[config.mk]
export PLATFORM = ihp-sg13g2
export DESIGN_NAME = psum_accumulator_flat
export DESIGN_NICKNAME = d
export VERILOG_FILES = /design/src/rtl/psum_accumulator_if.sv /design/src/rtl/psum_accumulator.sv /design/src/flat_wrapper.sv
export SDC_FILE = /design/constraint.sdc
export NUM_CORES = 1
export LEC_CHECK = 0
export BUFFER_PORTS_ARGS = -buffer_cell sg13g2_buf_1
export CORE_ASPECT_RATIO = 0.6
export CORE_UTILIZATION = 50
export CTS_BUF_LIST = sg13g2_buf_8
export DETAILED_ROUTE_END_ITERATION = 6
export PLACE_DENSITY = 0.8
export SETUP_SLACK_MARGIN = 0.3
export SLEW_MARGIN = 20
export SYNTH_ARGS = -nofsm -noshare
export SYNTH_HDL_FRONTEND = slang
export SYNTH_SLANG_ARGS = --single-unit
[constraint.sdc]
create_clock -name clk_i -period 8.1 [get_ports clk_i]
set_clock_uncertainty 0.15 [all_clocks]
set_input_delay 2.025 -clock clk_i [delete_from_list [all_inputs] [get_ports clk_i]]
set_output_delay 2.025 -clock clk_i [all_outputs]
set_load 0.02 [all_outputs]
[src/rtl/psum_accumulator_if.sv]
// Product-in / psum-out handshake bundle for the partial-sum accumulator.
// The accumulator takes the slave side; the upstream PE and the psum sink take the master side.
interface psum_accumulator_if #(
   parameter int DATA_WIDTH_PROD = 16,
   parameter int DATA_WIDTH_SUM  = 20,
   parameter int PSUM_DEPTH      = 4
);
   localparam int IDX_W = (PSUM_DEPTH > 1) ? $clog2(PSUM_DEPTH) : 1;

   logic                              prod_valid_i;
   logic                              prod_ready_o;
   logic signed [DATA_WIDTH_PROD-1:0] prod_i;
   logic                              psum_valid_o;
   logic                              psum_ready_i;
   logic signed [DATA_WIDTH_SUM-1:0]  psum_o;
   logic        [IDX_W-1:0]           psum_idx_o;

   modport master (
      output prod_valid_i, prod_i, psum_ready_i,
      input  prod_ready_o, psum_valid_o, psum_o, psum_idx_o
   );

   modport slave (
      input  prod_valid_i, prod_i, psum_ready_i,
      output prod_ready_o, psum_valid_o, psum_o, psum_idx_o
   );
endinterface

[src/rtl/psum_accumulator.sv]
// Accumulates signed products round-robin into PSUM_DEPTH psum entries; after ACC_LEN
// full passes the finished psums are drained one per handshake, then accumulation resumes.
module psum_accumulator #(
   parameter int DATA_WIDTH_PROD = 16,
   parameter int DATA_WIDTH_SUM  = 20,
   parameter int PSUM_DEPTH      = 4,
   parameter int ACC_LEN         = 3
) (
   input  logic               clk_i,
   input  logic               rst_i,
   input  logic               clear_i,
   output logic               busy_o,
   psum_accumulator_if.slave  bus
);
   localparam int IDX_W  = (PSUM_DEPTH > 1) ? $clog2(PSUM_DEPTH) : 1;
   localparam int PASS_W = (ACC_LEN > 1) ? $clog2(ACC_LEN) : 1;
   localparam logic [IDX_W-1:0]  LAST_IDX  = IDX_W'(PSUM_DEPTH - 1);
   localparam logic [PASS_W-1:0] LAST_PASS = PASS_W'(ACC_LEN - 1);

   typedef enum logic {
      ST_ACCUM,
      ST_DRAIN
   } state_e;

   state_e                           state;
   logic        [IDX_W-1:0]          idx;
   logic        [PASS_W-1:0]         pass;
   logic        [IDX_W-1:0]          drain_idx;
   logic signed [DATA_WIDTH_SUM-1:0] entries [PSUM_DEPTH];
   logic signed [DATA_WIDTH_SUM-1:0] psum_q;
   logic                             psum_valid_q;
   logic                             prod_ready_q;
   logic                             busy_q;

   logic signed [DATA_WIDTH_SUM-1:0] prod_ext;
   logic                             prod_fire;
   logic                             psum_fire;

   assign prod_ext  = DATA_WIDTH_SUM'($signed(bus.prod_i));
   assign prod_fire = prod_ready_q && bus.prod_valid_i;
   assign psum_fire = psum_valid_q && bus.psum_ready_i;

   assign bus.prod_ready_o = prod_ready_q;
   assign bus.psum_valid_o = psum_valid_q;
   assign bus.psum_o       = psum_q;
   assign bus.psum_idx_o   = drain_idx;
   assign busy_o           = busy_q;

   // NOTE: the psum entries are reset along with the control state so that a reset
   // leaves no residue at all; clear_i deliberately skips them because pass 0 overwrites.
   always_ff @(posedge clk_i or posedge rst_i) begin
      if (rst_i) begin
         state        <= ST_ACCUM;
         idx          <= '0;
         pass         <= '0;
         drain_idx    <= '0;
         psum_q       <= '0;
         psum_valid_q <= 1'b0;
         prod_ready_q <= 1'b1;
         busy_q       <= 1'b0;
         for (int i = 0; i < PSUM_DEPTH; i++) begin
            entries[i] <= '0;
         end
      end else if (clear_i) begin
         state        <= ST_ACCUM;
         idx          <= '0;
         pass         <= '0;
         drain_idx    <= '0;
         psum_valid_q <= 1'b0;
         prod_ready_q <= 1'b1;
         busy_q       <= 1'b0;
      end else begin
         case (state)
            ST_ACCUM: begin
               if (prod_fire) begin
                  entries[idx] <= (pass == '0) ? prod_ext : entries[idx] + prod_ext;
                  busy_q       <= 1'b1;
                  if (idx == LAST_IDX) begin
                     idx <= '0;
                     if (pass == LAST_PASS) begin
                        // Entry 0 is already final here, so the drain starts without a bubble.
                        pass         <= '0;
                        drain_idx    <= '0;
                        psum_q       <= entries[0];
                        psum_valid_q <= 1'b1;
                        prod_ready_q <= 1'b0;
                        state        <= ST_DRAIN;
                     end else begin
                        pass <= pass + PASS_W'(1);
                     end
                  end else begin
                     idx <= idx + IDX_W'(1);
                  end
               end
            end

            ST_DRAIN: begin
               if (psum_fire) begin
                  if (drain_idx == LAST_IDX) begin
                     drain_idx    <= '0;
                     psum_valid_q <= 1'b0;
                     prod_ready_q <= 1'b1;
                     busy_q       <= 1'b0;
                     state        <= ST_ACCUM;
                  end else begin
                     drain_idx <= drain_idx + IDX_W'(1);
                     psum_q    <= entries[drain_idx + IDX_W'(1)];
                  end
               end
            end

            default: state <= ST_ACCUM;
         endcase
      end
   end
endmodule
[src/flat_wrapper.sv]
// flat-port wrapper written by rule: the top's interface ports become plain ports
module psum_accumulator_flat 
#(
   parameter int DATA_WIDTH_PROD = 16,
   parameter int DATA_WIDTH_SUM  = 20,
   parameter int PSUM_DEPTH      = 4,
   parameter int ACC_LEN         = 3
)
  (clk_i, rst_i, clear_i, busy_o, bus_prod_valid_i, bus_prod_i, bus_psum_ready_i, bus_prod_ready_o, bus_psum_valid_o, bus_psum_o, bus_psum_idx_o);
  psum_accumulator_if #(.DATA_WIDTH_PROD(DATA_WIDTH_PROD), .DATA_WIDTH_SUM(DATA_WIDTH_SUM), .PSUM_DEPTH(PSUM_DEPTH)) bus_i ();
  input  logic clk_i;
  input  logic rst_i;
  input  logic clear_i;
  output logic busy_o;
  input wire logic [$bits(bus_i.prod_valid_i)-1:0] bus_prod_valid_i;
  input wire logic [$bits(bus_i.prod_i)-1:0] bus_prod_i;
  input wire logic [$bits(bus_i.psum_ready_i)-1:0] bus_psum_ready_i;
  output wire logic [$bits(bus_i.prod_ready_o)-1:0] bus_prod_ready_o;
  output wire logic [$bits(bus_i.psum_valid_o)-1:0] bus_psum_valid_o;
  output wire logic [$bits(bus_i.psum_o)-1:0] bus_psum_o;
  output wire logic [$bits(bus_i.psum_idx_o)-1:0] bus_psum_idx_o;
  assign bus_i.prod_valid_i = bus_prod_valid_i;
  assign bus_i.prod_i = bus_prod_i;
  assign bus_i.psum_ready_i = bus_psum_ready_i;
  assign bus_prod_ready_o = bus_i.prod_ready_o;
  assign bus_psum_valid_o = bus_i.psum_valid_o;
  assign bus_psum_o = bus_i.psum_o;
  assign bus_psum_idx_o = bus_i.psum_idx_o;
  psum_accumulator #(.DATA_WIDTH_PROD(DATA_WIDTH_PROD), .DATA_WIDTH_SUM(DATA_WIDTH_SUM), .PSUM_DEPTH(PSUM_DEPTH), .ACC_LEN(ACC_LEN)) u_core (.clk_i(clk_i), .rst_i(rst_i), .clear_i(clear_i), .busy_o(busy_o), .bus(bus_i));
endmodule
== Word-level counts from Yosys, hierarchy flattened ==
Index checks and enable logic that the tools add are counted.
Operators by class
  magnitude comparators: 3
  eq/ne operators: 14
  muxes and demuxes: 56
  add/sub/neg operators: 4
  bitwise operators: 4
  reductions and logical operators: 13
Operators by type and width (count)
  20-bit two-way mux: 11
  20-bit binary-select mux with 2-bit select: 2
  80-bit bitwise mux: 1
  20-bit demux with 2-bit select: 1
  20-bit one-hot mux with 2 select lines: 1
  2-bit two-way mux: 15
  20-bit by 16-bit adder with 20-bit output: 1
  1-bit two-way mux: 20
  3-bit by 2-bit inequality test with 1-bit output, second input constant: 3
  3-bit AND reduction: 3
  1-bit one-hot mux with 2 select lines: 4
  2-bit by 1-bit adder with 2-bit output, second input constant: 3
  2-bit == test, second input constant: 3
  3-bit greater-or-equal comparator, second input constant: 2
  2-bit by 1-bit inequality test with 1-bit output, second input constant: 3
  2-bit inequality test, second input constant: 3
  3-bit inequality test, second input constant: 2
  2-bit NOT with 3-bit output: 2
  6-bit AND reduction: 1
  5-bit AND reduction: 1
  2-bit one-hot mux with 2 select lines: 1
  4-bit AND reduction: 1
  2-bit nonzero test: 2
  1-bit logical AND: 3
  4 further kinds: 5
Storage, ports and cells
  logic and storage cells: 106
  input port bits: 21
  output and inout bits: 25
  register bits: 110

== Depth between registers and ports, before layout ==
Gate-level depths: netlist of the first run.
  depth after elaboration: 8
  gate-level depth with buffers: 15
  depth with buffers taken out: 11

== Worst setup path before layout of the first run ==
OpenSTA, ideal clock, no wires.
  kind: input-to-reg
  from: input bus_prod_i[4]
  to: register u_core.entries[38] (netlist name)
  library setup time: 0.118 ns
  arrival: 3.352 ns
  data required time: 7.832 ns
  setup slack: 4.479 ns
  buffers on the path: 0
  stages: 10
  cells stage by stage: nor3_2 > o21ai_1 > a221oi_1 > nor3_2 > a221oi_1 > o21ai_1 > nor3_1 > a22oi_1 > a221oi_1 > mux2_1
On the way
  cells in the longest elaborated chain, start to end: 3
RTL lines
  from (decl): RTL line flat_wrapper.sv:16  | input wire logic [$bits(bus_i.prod_i)-1:0] bus_prod_i;
  20-bit by 16-bit adder with 20-bit output: RTL line psum_accumulator.sv:76  | entries[idx] <= (pass == '0) ? prod_ext : entries[idx] + prod_ext;
  20-bit two-way mux: RTL line psum_accumulator.sv:76
  80-bit bitwise mux: RTL line psum_accumulator.sv:76
  to (signal, indexed assignment): RTL line psum_accumulator.sv:76
  to (decl): RTL line psum_accumulator.sv:29  | logic signed [DATA_WIDTH_SUM-1:0] entries [PSUM_DEPTH];
Every way passes these cells.
A chain may end at the register's enable or synchronous reset.

== Worst setup path after layout of the first run ==
  from: input bus_prod_i[4]
  to: register u_core.entries[79] (netlist name)
The elaborated chain is that of the path after synthesis.

==> impl_metrics.csv, run 1 <==
group,metric,value,unit
status,status,"finished, violations left",
status,violations,"fanout limit",
clocking,clk_path_buf_depth,2,
clocking,clk_pin_slew,30,ps
global_routing,antenna_found_initial,0,
pwr,total_leakage_power,723.0,nW
worst_setup_path,worstPathRequired,8050,ps
synthesis,synth_area_leaders,"dfrbpq_1 45%, a21oi_1 7.2%, mux4_1 6.7%, nor2_1 6.1%, o21ai_1 5.5%",
floorplanning,die_y,154.8,µm
global_routing,grt_max_degree,17,
clocking,cts-root-buf,"buf_8",
clocking,cts_max_level,4,
clocking,cts_setup_buffers,0,
worst_setup_path,critical-path-max-stage-delay,490,ps
synthesis,synth_seq_cells,110,
worst_hold_path,hold_path_class,"reg2reg",
detailed_routing,wirelength,23580,µm
sta,drv_fanout,1,
detailed_routing,viasPerCell,6.757,
sta,fmax,247.2,MHz
layout,fin_nets,847,
placement,portBuffers,45,
clocking,clock-sinks,110,
synthesis,synth.distinct_cells,31,
floorplanning,fp-row-count,31,
worst_setup_path,path_cells,"buf_1 > nor3_2 > o21ai_1 > a221oi_1 > or2_1 > a221oi_1 > o21ai_1 > nand4_1 > nor2b_1 > a22oi_1 > o21ai_1",
layout,nFillCells,1310,
synthesis,yosys.area.top_type,"dfrbpq_1",
layout,fin_util,54.36,%
sta,setup_viol,0,
layout,drive_above_1_share,2.906,%
synthesis,ys_seq_area_share,45.08,%
global_routing,grt_pass1_wl,37660,µm
sta,finalCritPeriodShare,49.95,%
sta,fin_setup_tns,0,ps
detailed_routing,metal3WireLength,12330,µm
synthesis,syn_avg_cell_area,16.11,µm²
pwr,seqPwrFrac,56.4,%
worst_setup_path,cp_slowest_cell,"o21ai_1",
floorplanning,die_w,234.6,µm
floorplanning,dieArea,36310,µm²
pwr,pwr-share-comb,28.5,%
synthesis,yosysMostFrequentCell,"dfrbpq_1",
detailed_routing,metal2_length,10610,µm
floorplanning,coreArea,23340,µm²
clocking,cts_tree,"done",
detailed_routing,vias,5581,
worst_setup_path,criticalPathCategory,"in2reg",
sta,drv_slew,0,
synthesis,yosys_warnings,1,
detailed_routing,drc_errors,0,
placement,dp_hpwl,18810,µm
placement,dp.cells,807,
synthesis,synth_top_area_share,45.08,%
pwr,vdd_drop_max,0.004572,V
synthesis,netlist_instances,742,
worst_setup_path,crit_arrival,4000,ps
placement,place_congestion,0.4749,
layout,fin_cells,826,
worst_setup_path,worstSetupStartpointType,"input pin",
sta,period_minus_slack,4046,ps
pwr,p_sw,0.5079,mW
synthesis,synth_ff_type,"dfrbpq_1",
layout,diodes,0,
sta,rsz0062_at_grt,"false",
worst_setup_path,worstPathMaxFanout,6,
pwr,p_int,1.357,mW
sta,relSlewSlack,76.95,%
global_routing,grt_pass1_vias,5804,
floorplanning,well_tap_count,0,
detailed_routing,wl_metal4,621,µm
detailed_routing,wl_per_cell,28.54,µm
detailed_routing,first_iter_violations,421,
synthesis,yosys-top-cells-count,"110 x dfrbpq_1, 100 x nor2_1, 95 x a21oi_1, 81 x nand2_1, 73 x o21ai_1",
pwr,p_sw_share,27.23,%
clocking,postCtsResizedCells,0,
pwr,clock_power_share,15.1,%
flow_run,maxCapViolCount,0,
worst_setup_path,path_common_cell,"o21ai_1",
floorplanning,start_util,51.22,%
clocking,numCtsBuffers,17,
clocking,cts_hold_buf,0,
global_routing,grt-ovfl-total,0,
global_routing,track_usage,8.892,%
worst_setup_path,end_kind,"flip-flop",
synthesis,synth_area,11960,µm²
synthesis,syn_nets,763,
detailed_routing,routed.top_layer,"Metal5",
sta,worst_slew_pin_slew,577.8,ps
sta,hold_violations,0,
clocking,clkLatencyLatePin,230,ps
pwr,p_per_area,147.0,nW/µm²
layout,syn2layout_area_growth,6.131,%
detailed_routing,dr.pass1.iters,4,
detailed_routing,postRouteAntennaNets,0,
floorplanning,io_pins,46,
[power by group through the flow]
| stage | sequential [mW] | combinational, mW | clock (mW) |
|---|---|---|---|
| after global routing | 1.07 | 0.589 | 0.302 |
| after floorplan | 1.03 | 0.433 | 0 |
| after CTS | 1.05 | 0.526 | 0.282 |
| after global placement | 1.05 | 0.505 | 0 |
| final | 1.05 | 0.532 | 0.282 |
| after detailed placement | 1.05 | 0.522 | 0 |
[placed cells by master (no fill, tap or decap)]
| cell type | instances |
|---|---|
| buf_1 | 126 |
| nand2b_1 | 8 |
| dfrbpq_1 | 110 |
| mux2_1 | 16 |
| inv_1 | 14 |
| a221oi_1 | 6 |
| nor3_2 | 4 |
| xor2_1 | 10 |
| nor3_1 | 14 |
| mux4_1 | 21 |
| nand3_1 | 7 |
| and2_1 | 2 |
| nand3b_1 | 2 |
| xnor2_1 | 29 |
| a21oi_1 | 95 |
| nor2b_1 | 29 |
| nor2_2 | 1 |
| nand2_1 | 81 |
| a22oi_1 | 29 |
| nand4_1 | 5 |
| nor4_2 | 1 |
| nor2_1 | 100 |
| a21o_1 | 5 |
| a21oi_2 | 1 |
| nor4_1 | 6 |
| or3_1 | 5 |
| or2_1 | 9 |
| buf_8 | 17 |
| o21ai_1 | 73 |
[cells by family after synthesis]
family | Yosys count | share of synthesized area (%)
flip-flops | 110 | 45.08
AND/OR/NAND/NOR | 274 | 18.79
AO/OA/AOI/OAI | 209 | 16.76
XOR/XNOR | 39 | 4.736
multiplexers | 37 | 9.122
buffers and inverters | 73 | 5.510
[routing by layer]
layer   track usage [%]  vias to the layer above
Metal4          0.09731                        2
Metal3            16.86                      108
Metal1                -                     2857
Metal5                0                        -
Metal2            18.70                     2614
[metrics by stage]
stage	power [mW]	instance area, µm²	setup WS (ps)	hold WS, ps
after floorplan	1.459	11960	3829	122.2
after global placement	1.556	12280	3946	136.0
after detailed placement	1.577	12280	3860	132.3
after CTS	1.857	12690	4122	141.1
after global routing	1.957	12690	3944	157.6
final	1.865	12690	4054	137.7
[final timing paths]
path	start	endpoint	slack, ps	depth (start not counted)
max in group asynchronous	rst_i	u_core.entries[44]	4500	8
worst max register to register	u_core.idx[1]	u_core.entries[79]	4650	14
min in group asynchronous	rst_i	u_core.entries[55]	1940	2
worst min-delay path	u_core.busy_o	u_core.busy_o	140	2
worst min register to register	u_core.busy_o	u_core.busy_o	140	2
worst max-delay path	bus_prod_i[4]	u_core.entries[79]	4050	11
[area by class of cell]
type	count	area, µm²	area share, %
multi-input cells	559	5908	46.56
flip-flops and latches	110	5389	42.47
repair buffers	126	914.5	7.207
clock buffers	17	401.0	3.160
inverters	12	65.32	0.5148
clock inverters	2	10.89	0.08580
[flip-flops by register name (all words and copies together) (netlist names)]
signal                   cells
u_core.bus.psum_valid_o      1
u_core.pass                  2
u_core.busy_o                1
u_core.bus.prod_ready_o      1
u_core.bus.psum_o           20
u_core.bus.psum_idx_o        2
u_core.state                 1
u_core.entries              80
u_core.idx                   2
[critical path, delay by kind of cell]
family / cells / cell delay, ps
compound gates: 6 / 1280
buf+inv: 1 / 110
simple gates: 4 / 570
Power figures use the tool's default switching activity.
==> run 2: changes to the inputs <==
Settings changed: PLACE_DENSITY 0.8 to 0.83.
Clock period 8.1 ns to 3.4 ns, I/O delays scaled along.
==> run 2 against run 1 <==
Net effect:
- the run still ends with fanout limit unresolved
- via count is 1.5% higher
- sequential share of layout area shrank 0.18 points
- total power is 140% higher
- critical path depth unchanged
- non-clock buffer count up 4
- first-iteration DRC count decreased by 13%
- global-route usage about the same
- critical endpoint is now u_core.entries[38]
- highest routed layer unchanged
==> impl_metrics.csv, run 2 (same netlist as run 1, synthesis figures left out) <==
group,metric,value,unit
floorplanning,io_pins,46,
floorplanning,well_tap_count,0,
sta,period_minus_slack,2839,ps
global_routing,gr-max-usage-layer,"Metal2",
global_routing,grt_pass1_wl,37840,µm
floorplanning,die_w,234.6,µm
worst_setup_path,criticalPathCategory,"reg2reg",
worst_hold_path,hold_path_class,"reg2reg",
pwr,p_per_area,351.7,nW/µm²
sta,worst_slew_pin_slew,384.0,ps
layout,fin_nets,851,
worst_setup_path,cp_slowest_cell,"mux4_1",
sta,relSlewSlack,84.69,%
layout,nFillCells,1254,
clocking,cts_tree,"done",
sta,finalCritPeriodShare,83.49,%
global_routing,groute.layer.metal3.usage,16.44,%
layout,diodes,0,
layout,fin_util,54.59,%
detailed_routing,dr.pass1.iters,5,
floorplanning,coreArea,23340,µm²
flow_run,maxCapViolCount,0,
detailed_routing,first_iter_violations,366,
worst_setup_path,worstSetupStartpointType,"flip-flop",
pwr,vdd_drop_max,0.006646,V
sta,fmax,352.3,MHz
pwr,total_leakage_power,730.3,nW
layout,final_common_cell,"buf_1",
sta,drv_fanout,1,
status,violations,"fanout limit",
detailed_routing,viasPerCell,6.822,
clocking,clkLatencyLatePin,230,ps
worst_setup_path,end_kind,"flip-flop",
global_routing,grt-ovfl-total,0,
detailed_routing,postRouteAntennaNets,0,
floorplanning,fp-row-count,31,
clocking,numCtsBuffers,17,
clocking,cts_setup_buffers,0,
floorplanning,dieArea,36310,µm²
global_routing,use_metal2,19.37,%
worst_setup_path,critical-path-max-stage-delay,450,ps
layout,layout_common_cells,"124 x buf_1, 110 x dfrbpq_1, 100 x nor2_1",
detailed_routing,vias,5662,
layout,largest_reg_flops,80,
global_routing,antenna_found_initial,0,
clocking,cts_hold_buf,0,
clocking,clk_path_buf_depth,2,
status,status,"finished, violations left",
floorplanning,die_y,154.8,µm
worst_setup_path,path_cells,"buf_1 > buf_1 > mux4_1 > xnor2_1 > nand4_1 > o21ai_1 > buf_2 > nor4_1 > mux2_1 > a221oi_1 > mux2_1",
clocking,cts-root-buf,"buf_8",
global_routing,track_usage,8.897,%
clocking,cts_max_level,4,
sta,hold_slack,139.9,ps
layout,max_flop_register,"u_core.entries",
global_routing,grt_pass1_vias,5718,
worst_setup_path,worstPathRequired,3370,ps
sta,setup_viol,0,
placement,dp_hpwl,18910,µm
worst_setup_path,r2r_setup_slack,560,ps
placement,place_congestion,0.4826,
clocking,postCtsResizedCells,0,
placement,portBuffers,45,
sta,fin_setup_tns,0,ps
detailed_routing,wl_per_cell,28.93,µm
layout,drive_above_1_share,3.614,%
global_routing,grt_max_degree,17,
global_routing,metal4_usage,0,%
sta,drv_slew,0,
sta,hold_violations,0,
detailed_routing,wirelength,24010,µm
worst_setup_path,critPathTopFamily,"multiplexers",
worst_setup_path,cp.buffers_inverters,3,
worst_setup_path,worstPathMaxFanout,8,
clocking,clk_pin_slew,30,ps
sta,rsz0062_at_grt,"false",
layout,syn2layout_area_growth,6.586,%
clocking,clock-sinks,110,
detailed_routing,drc_errors,0,
worst_setup_path,crit_arrival,2810,ps
floorplanning,start_util,51.22,%
[run 2: final timing paths]
path / from / endpoint / depth (start not counted)
worst min register to register: u_core.busy_o / u_core.busy_o / 2
min in group asynchronous: rst_i / u_core.bus.psum_o[10] / 2
worst max register to register: u_core.idx[1] / u_core.entries[38] / 11
worst max-delay path: u_core.idx[1] / u_core.entries[38] / 11
max in group asynchronous: rst_i / u_core.entries[32] / 5
worst min-delay path: u_core.busy_o / u_core.busy_o / 2
[run 2: per-layer routing]
metal | wire (µm) | part of all wire [%] | vias up
Metal5 | 58 | 0.24 | -
Metal4 | 905 | 3.8 | 6
Metal3 | 12180 | 51 | 191
Metal1 | - | - | 2872
Metal2 | 10870 | 45 | 2593
[run 2: final cells by class]
type                       instances  area [µm²]  share of cell area [%]
clock buffer                      17       401.0                   3.147
clock inverter                     2       10.89                 0.08543
inverter                          12       65.32                  0.5126
multi-input combinational        559        5908                   46.36
sequential                       110        5389                   42.29
timing repair buffer             130       968.9                   7.604
[run 2: metrics by stage]
stage	std cells	area (µm²)	worst slack [ps]	power [mW]
after floorplan	742	11960	303.6	3.476
after global placement	809	12300	421.7	3.704
final	830	12740	561.2	4.482
after global routing	830	12740	352.4	4.698
after CTS	828	12710	475.4	4.438
after detailed placement	809	12300	340.1	3.764
[run 2: power breakdown]
group	internal, mW	switching (mW)	total [mW]
clock	0.367	0.306	0.674
sequential	2.29	0.215	2.51
combinational	0.596	0.704	1.30
[run 2: worst register-to-register path, stage delays in order, from the launching register on]
cell and delay, ps:
dfrbpq_1 390, buf_1 200, buf_1 290, mux4_1 450
xnor2_1 150, nand4_1 170, o21ai_1 130, buf_2 150
nor4_1 60, mux2_1 130, a221oi_1 280, mux2_1 160
==> run 3: changes to the inputs <==
Settings changed: ABC_AREA set to 1, PLACE_DENSITY 0.83 to 0.81.
Clock period 3.4 ns to 2.7 ns, I/O delays scaled along.
==> run 3 against run 2 <==
Net effect:
- the flow finishes with violations (fanout limit, setup timing)
- combinational power is 20% higher
- largest cell class unchanged
- sequential share of layout area decreased by 3.9 points
- cell count is 26% higher
- design area increased by 10%
- worst setup slack worse by 670 ps
- highest routed layer unchanged
- flip-flop and latch count unchanged
- clock power grew 27%
==> impl_metrics.csv, run 3 <==
group,metric,value,unit
global_routing,grt_pass1_wl,40850,µm
detailed_routing,first_iter_violations,579,
pwr,vdd_drop_max,0.008822,V
global_routing,track_usage,9.805,%
detailed_routing,postRouteAntennaNets,0,
placement,dp_hpwl,18950,µm
pwr,power,5.487,mW
worst_setup_path,criticalPathCategory,"reg2reg",
status,violations,"fanout limit, setup timing",
synthesis,synthXorXnorAreaFrac,2.512,%
worst_setup_path,cp.buffers_inverters,14,
worst_setup_path,path_common_cell,"buf_1",
layout,max_flop_register,"u_core.entries",
synthesis,synth_seq_cells,110,
synthesis,synthSimpleGateAreaFrac,22.50,%
floorplanning,io_pins,46,
detailed_routing,drc_errors,0,
global_routing,grt_pass1_vias,6492,
worst_setup_path,worstPathMaxFanout,8,
clocking,clock-sinks,110,
worst_hold_path,hold_path_class,"reg2reg",
global_routing,antenna_found_initial,0,
clocking,cts_tree,"done",
worst_setup_path,crit_arrival,2760,ps
detailed_routing,wl_metal4,1888,µm
sta,fin_setup_tns,-1500,ps
synthesis,yosys-top-cells-count,"110 x dfrbpq_1, 105 x nor2_1, 103 x nand2_1, 82 x inv_1, 80 x a21oi_1",
synthesis,synthMuxAreaShare,1.413,%
synthesis,synth.distinct_cells,30,
synthesis,synth_ff_type,"dfrbpq_1",
global_routing,grt_max_degree,17,
clocking,clk_path_buf_depth,2,
layout,syn2layout_area_growth,21.60,%
detailed_routing,wl_per_cell,26.10,µm
synthesis,ys_seq_area_share,46.63,%
detailed_routing,metal2_length,12320,µm
placement,place_congestion,0.4922,
sta,relSlewSlack,82.65,%
synthesis,syn_avg_cell_area,14.08,µm²
worst_setup_path,critPathTopFamily,"buffers and inverters",
layout,fin_util,63.29,%
global_routing,grt-ovfl-total,0,
synthesis,synth_area_leaders,"dfrbpq_1 47%, a22oi_1 6.7%, nor2_1 6.6%, nand2_1 6.5%, a21oi_1 6.3%",
sta,rsz0062_at_grt,"true",
clocking,cts_max_level,4,
detailed_routing,dr.pass1.iters,5,
flow_run,maxCapViolCount,0,
clocking,cts-root-buf,"buf_8",
clocking,clkLatencyLatePin,240,ps
synthesis,yosys.area.top_type,"dfrbpq_1",
floorplanning,fp-row-count,30,
clocking,numCtsBuffers,17,
layout,layout_common_cells,"203 x buf_1, 108 x dfrbpq_1, 103 x nor2_1",
pwr,p_per_area,390.3,nW/µm²
worst_setup_path,end_kind,"flip-flop",
clocking,clk_pin_slew,40,ps
floorplanning,die_y,152.8,µm
sta,fmax,356.3,MHz
worst_setup_path,cp_slowest_cell,"dfrbpq_2",
synthesis,synth_comb_area_leader,"simple AND/OR/NAND/NOR gates",
layout,largest_reg_flops,80,
synthesis,synth-compound-area-share,18.91,%
floorplanning,well_tap_count,0,
synthesis,netlist_instances,821,
sta,setup_viol,28,
floorplanning,dieArea,35340,µm²
detailed_routing,viasPerCell,6.455,
sta,worst_slew_pin_slew,435.1,ps
worst_setup_path,critical-path-max-stage-delay,240,ps
synthesis,yosys_warnings,1,
synthesis,synth_area,11560,µm²
sta,hold_violations,0,
sta,finalCritPeriodShare,103.9,%
layout,fin_cells,1045,
floorplanning,die_w,231.3,µm
worst_setup_path,worstSetupStartpointType,"flip-flop",
layout,diodes,0,
synthesis,synth_top_area_share,46.63,%
floorplanning,coreArea,22210,µm²
sta,drv_slew,0,
placement,portBuffers,45,
placement,dp.cells,923,
pwr,total_leakage_power,602.5,nW
layout,final_common_cell,"buf_1",
layout,drive_above_1_share,12.92,%
detailed_routing,vias,6745,
layout,nFillCells,1126,
floorplanning,start_util,52.05,%
synthesis,yosysMostFrequentCell,"dfrbpq_1",
detailed_routing,wirelength,27280,µm
synthesis,syn_nets,842,
layout,fin_nets,1066,
detailed_routing,metal3WireLength,12980,µm
sta,period_minus_slack,2807,ps
sta,layout_setup_ws,-106.6,ps
status,status,"finished, violations left",
sta,drv_fanout,1,
worst_setup_path,worstPathRequired,2660,ps
[run 3: per-layer routing]
metal	GRT usage, %	share of wire, %
Metal2	21.65	45
Metal5	0.05833	0.33
Metal3	17.60	48
Metal4	0.2988	6.9
[run 3: layout make-up]
class / instances / area, µm² / area share (%)
clock buffers: 17 / 401.0 / 2.853
clock inverters: 2 / 10.89 / 0.07745
inverters: 85 / 480.8 / 3.421
multi-input cells: 577 / 5465 / 38.88
flip-flops and latches: 110 / 5392 / 38.36
repair buffers: 254 / 2306 / 16.41
[run 3: timing repair]
item / in CTS / in global routing
setup endpoints to repair: 36 / 80
pin swaps: 10 / 37
hold buffers: 0 / 0
gates resized for setup: 8 / 105
setup buffers: 80 / 23
[run 3: final timing paths]
check / start / endpoint / slack (ps) / depth (start not counted)
setup / recovery: u_core.idx[1] / u_core.entries[66] / -110 / 26
hold / removal: u_core.bus.psum_o[9] / u_core.bus.psum_o[9] / 140 / 2
setup reg to reg: u_core.idx[1] / u_core.entries[66] / -110 / 26
hold reg to reg: u_core.bus.psum_o[9] / u_core.bus.psum_o[9] / 140 / 2
max in group asynchronous: rst_i / u_core.entries[6] / 1300 / 4
min in group asynchronous: rst_i / u_core.entries[55] / 570 / 2
[run 3: report_power, final]
group / total, mW / switching [mW] / internal, mW
clock: 0.859 / 0.397 / 0.462
combinational: 1.56 / 0.853 / 0.703
sequential: 3.07 / 0.241 / 2.83
total: 5.49 / 1.49 / 3.99
[run 3: kinds of logic (layout without fill, tap and decap cells)]
kind of cell | count (synthesis) | count (layout)
flops | 110 | 110
mux | 9 | 9
compound gates | 224 | 224
xor+xnor | 20 | 20
buf+inv | 134 | 358
simple gates | 324 | 324
[run 3: through the flow]
step | hold slack [ps] | area, µm² | setup WS [ps]
finish | 142.8 | 14060 | -106.6
global route | 162.9 | 14060 | -284.2
CTS | 149.0 | 13270 | 108.8
detailed placement | 138.5 | 12250 | -167.6
global placement | 136.7 | 12250 | -72.02
floorplan | 120.7 | 11580 | 227.4
[run 3: worst register-to-register path: cells and delay by family (launching register included)]
kind	cells	stage delay, ps
xor+xnor	2	240
buf+inv	14	1110
simple gates	8	690
compound gates	2	210
flops	1	240
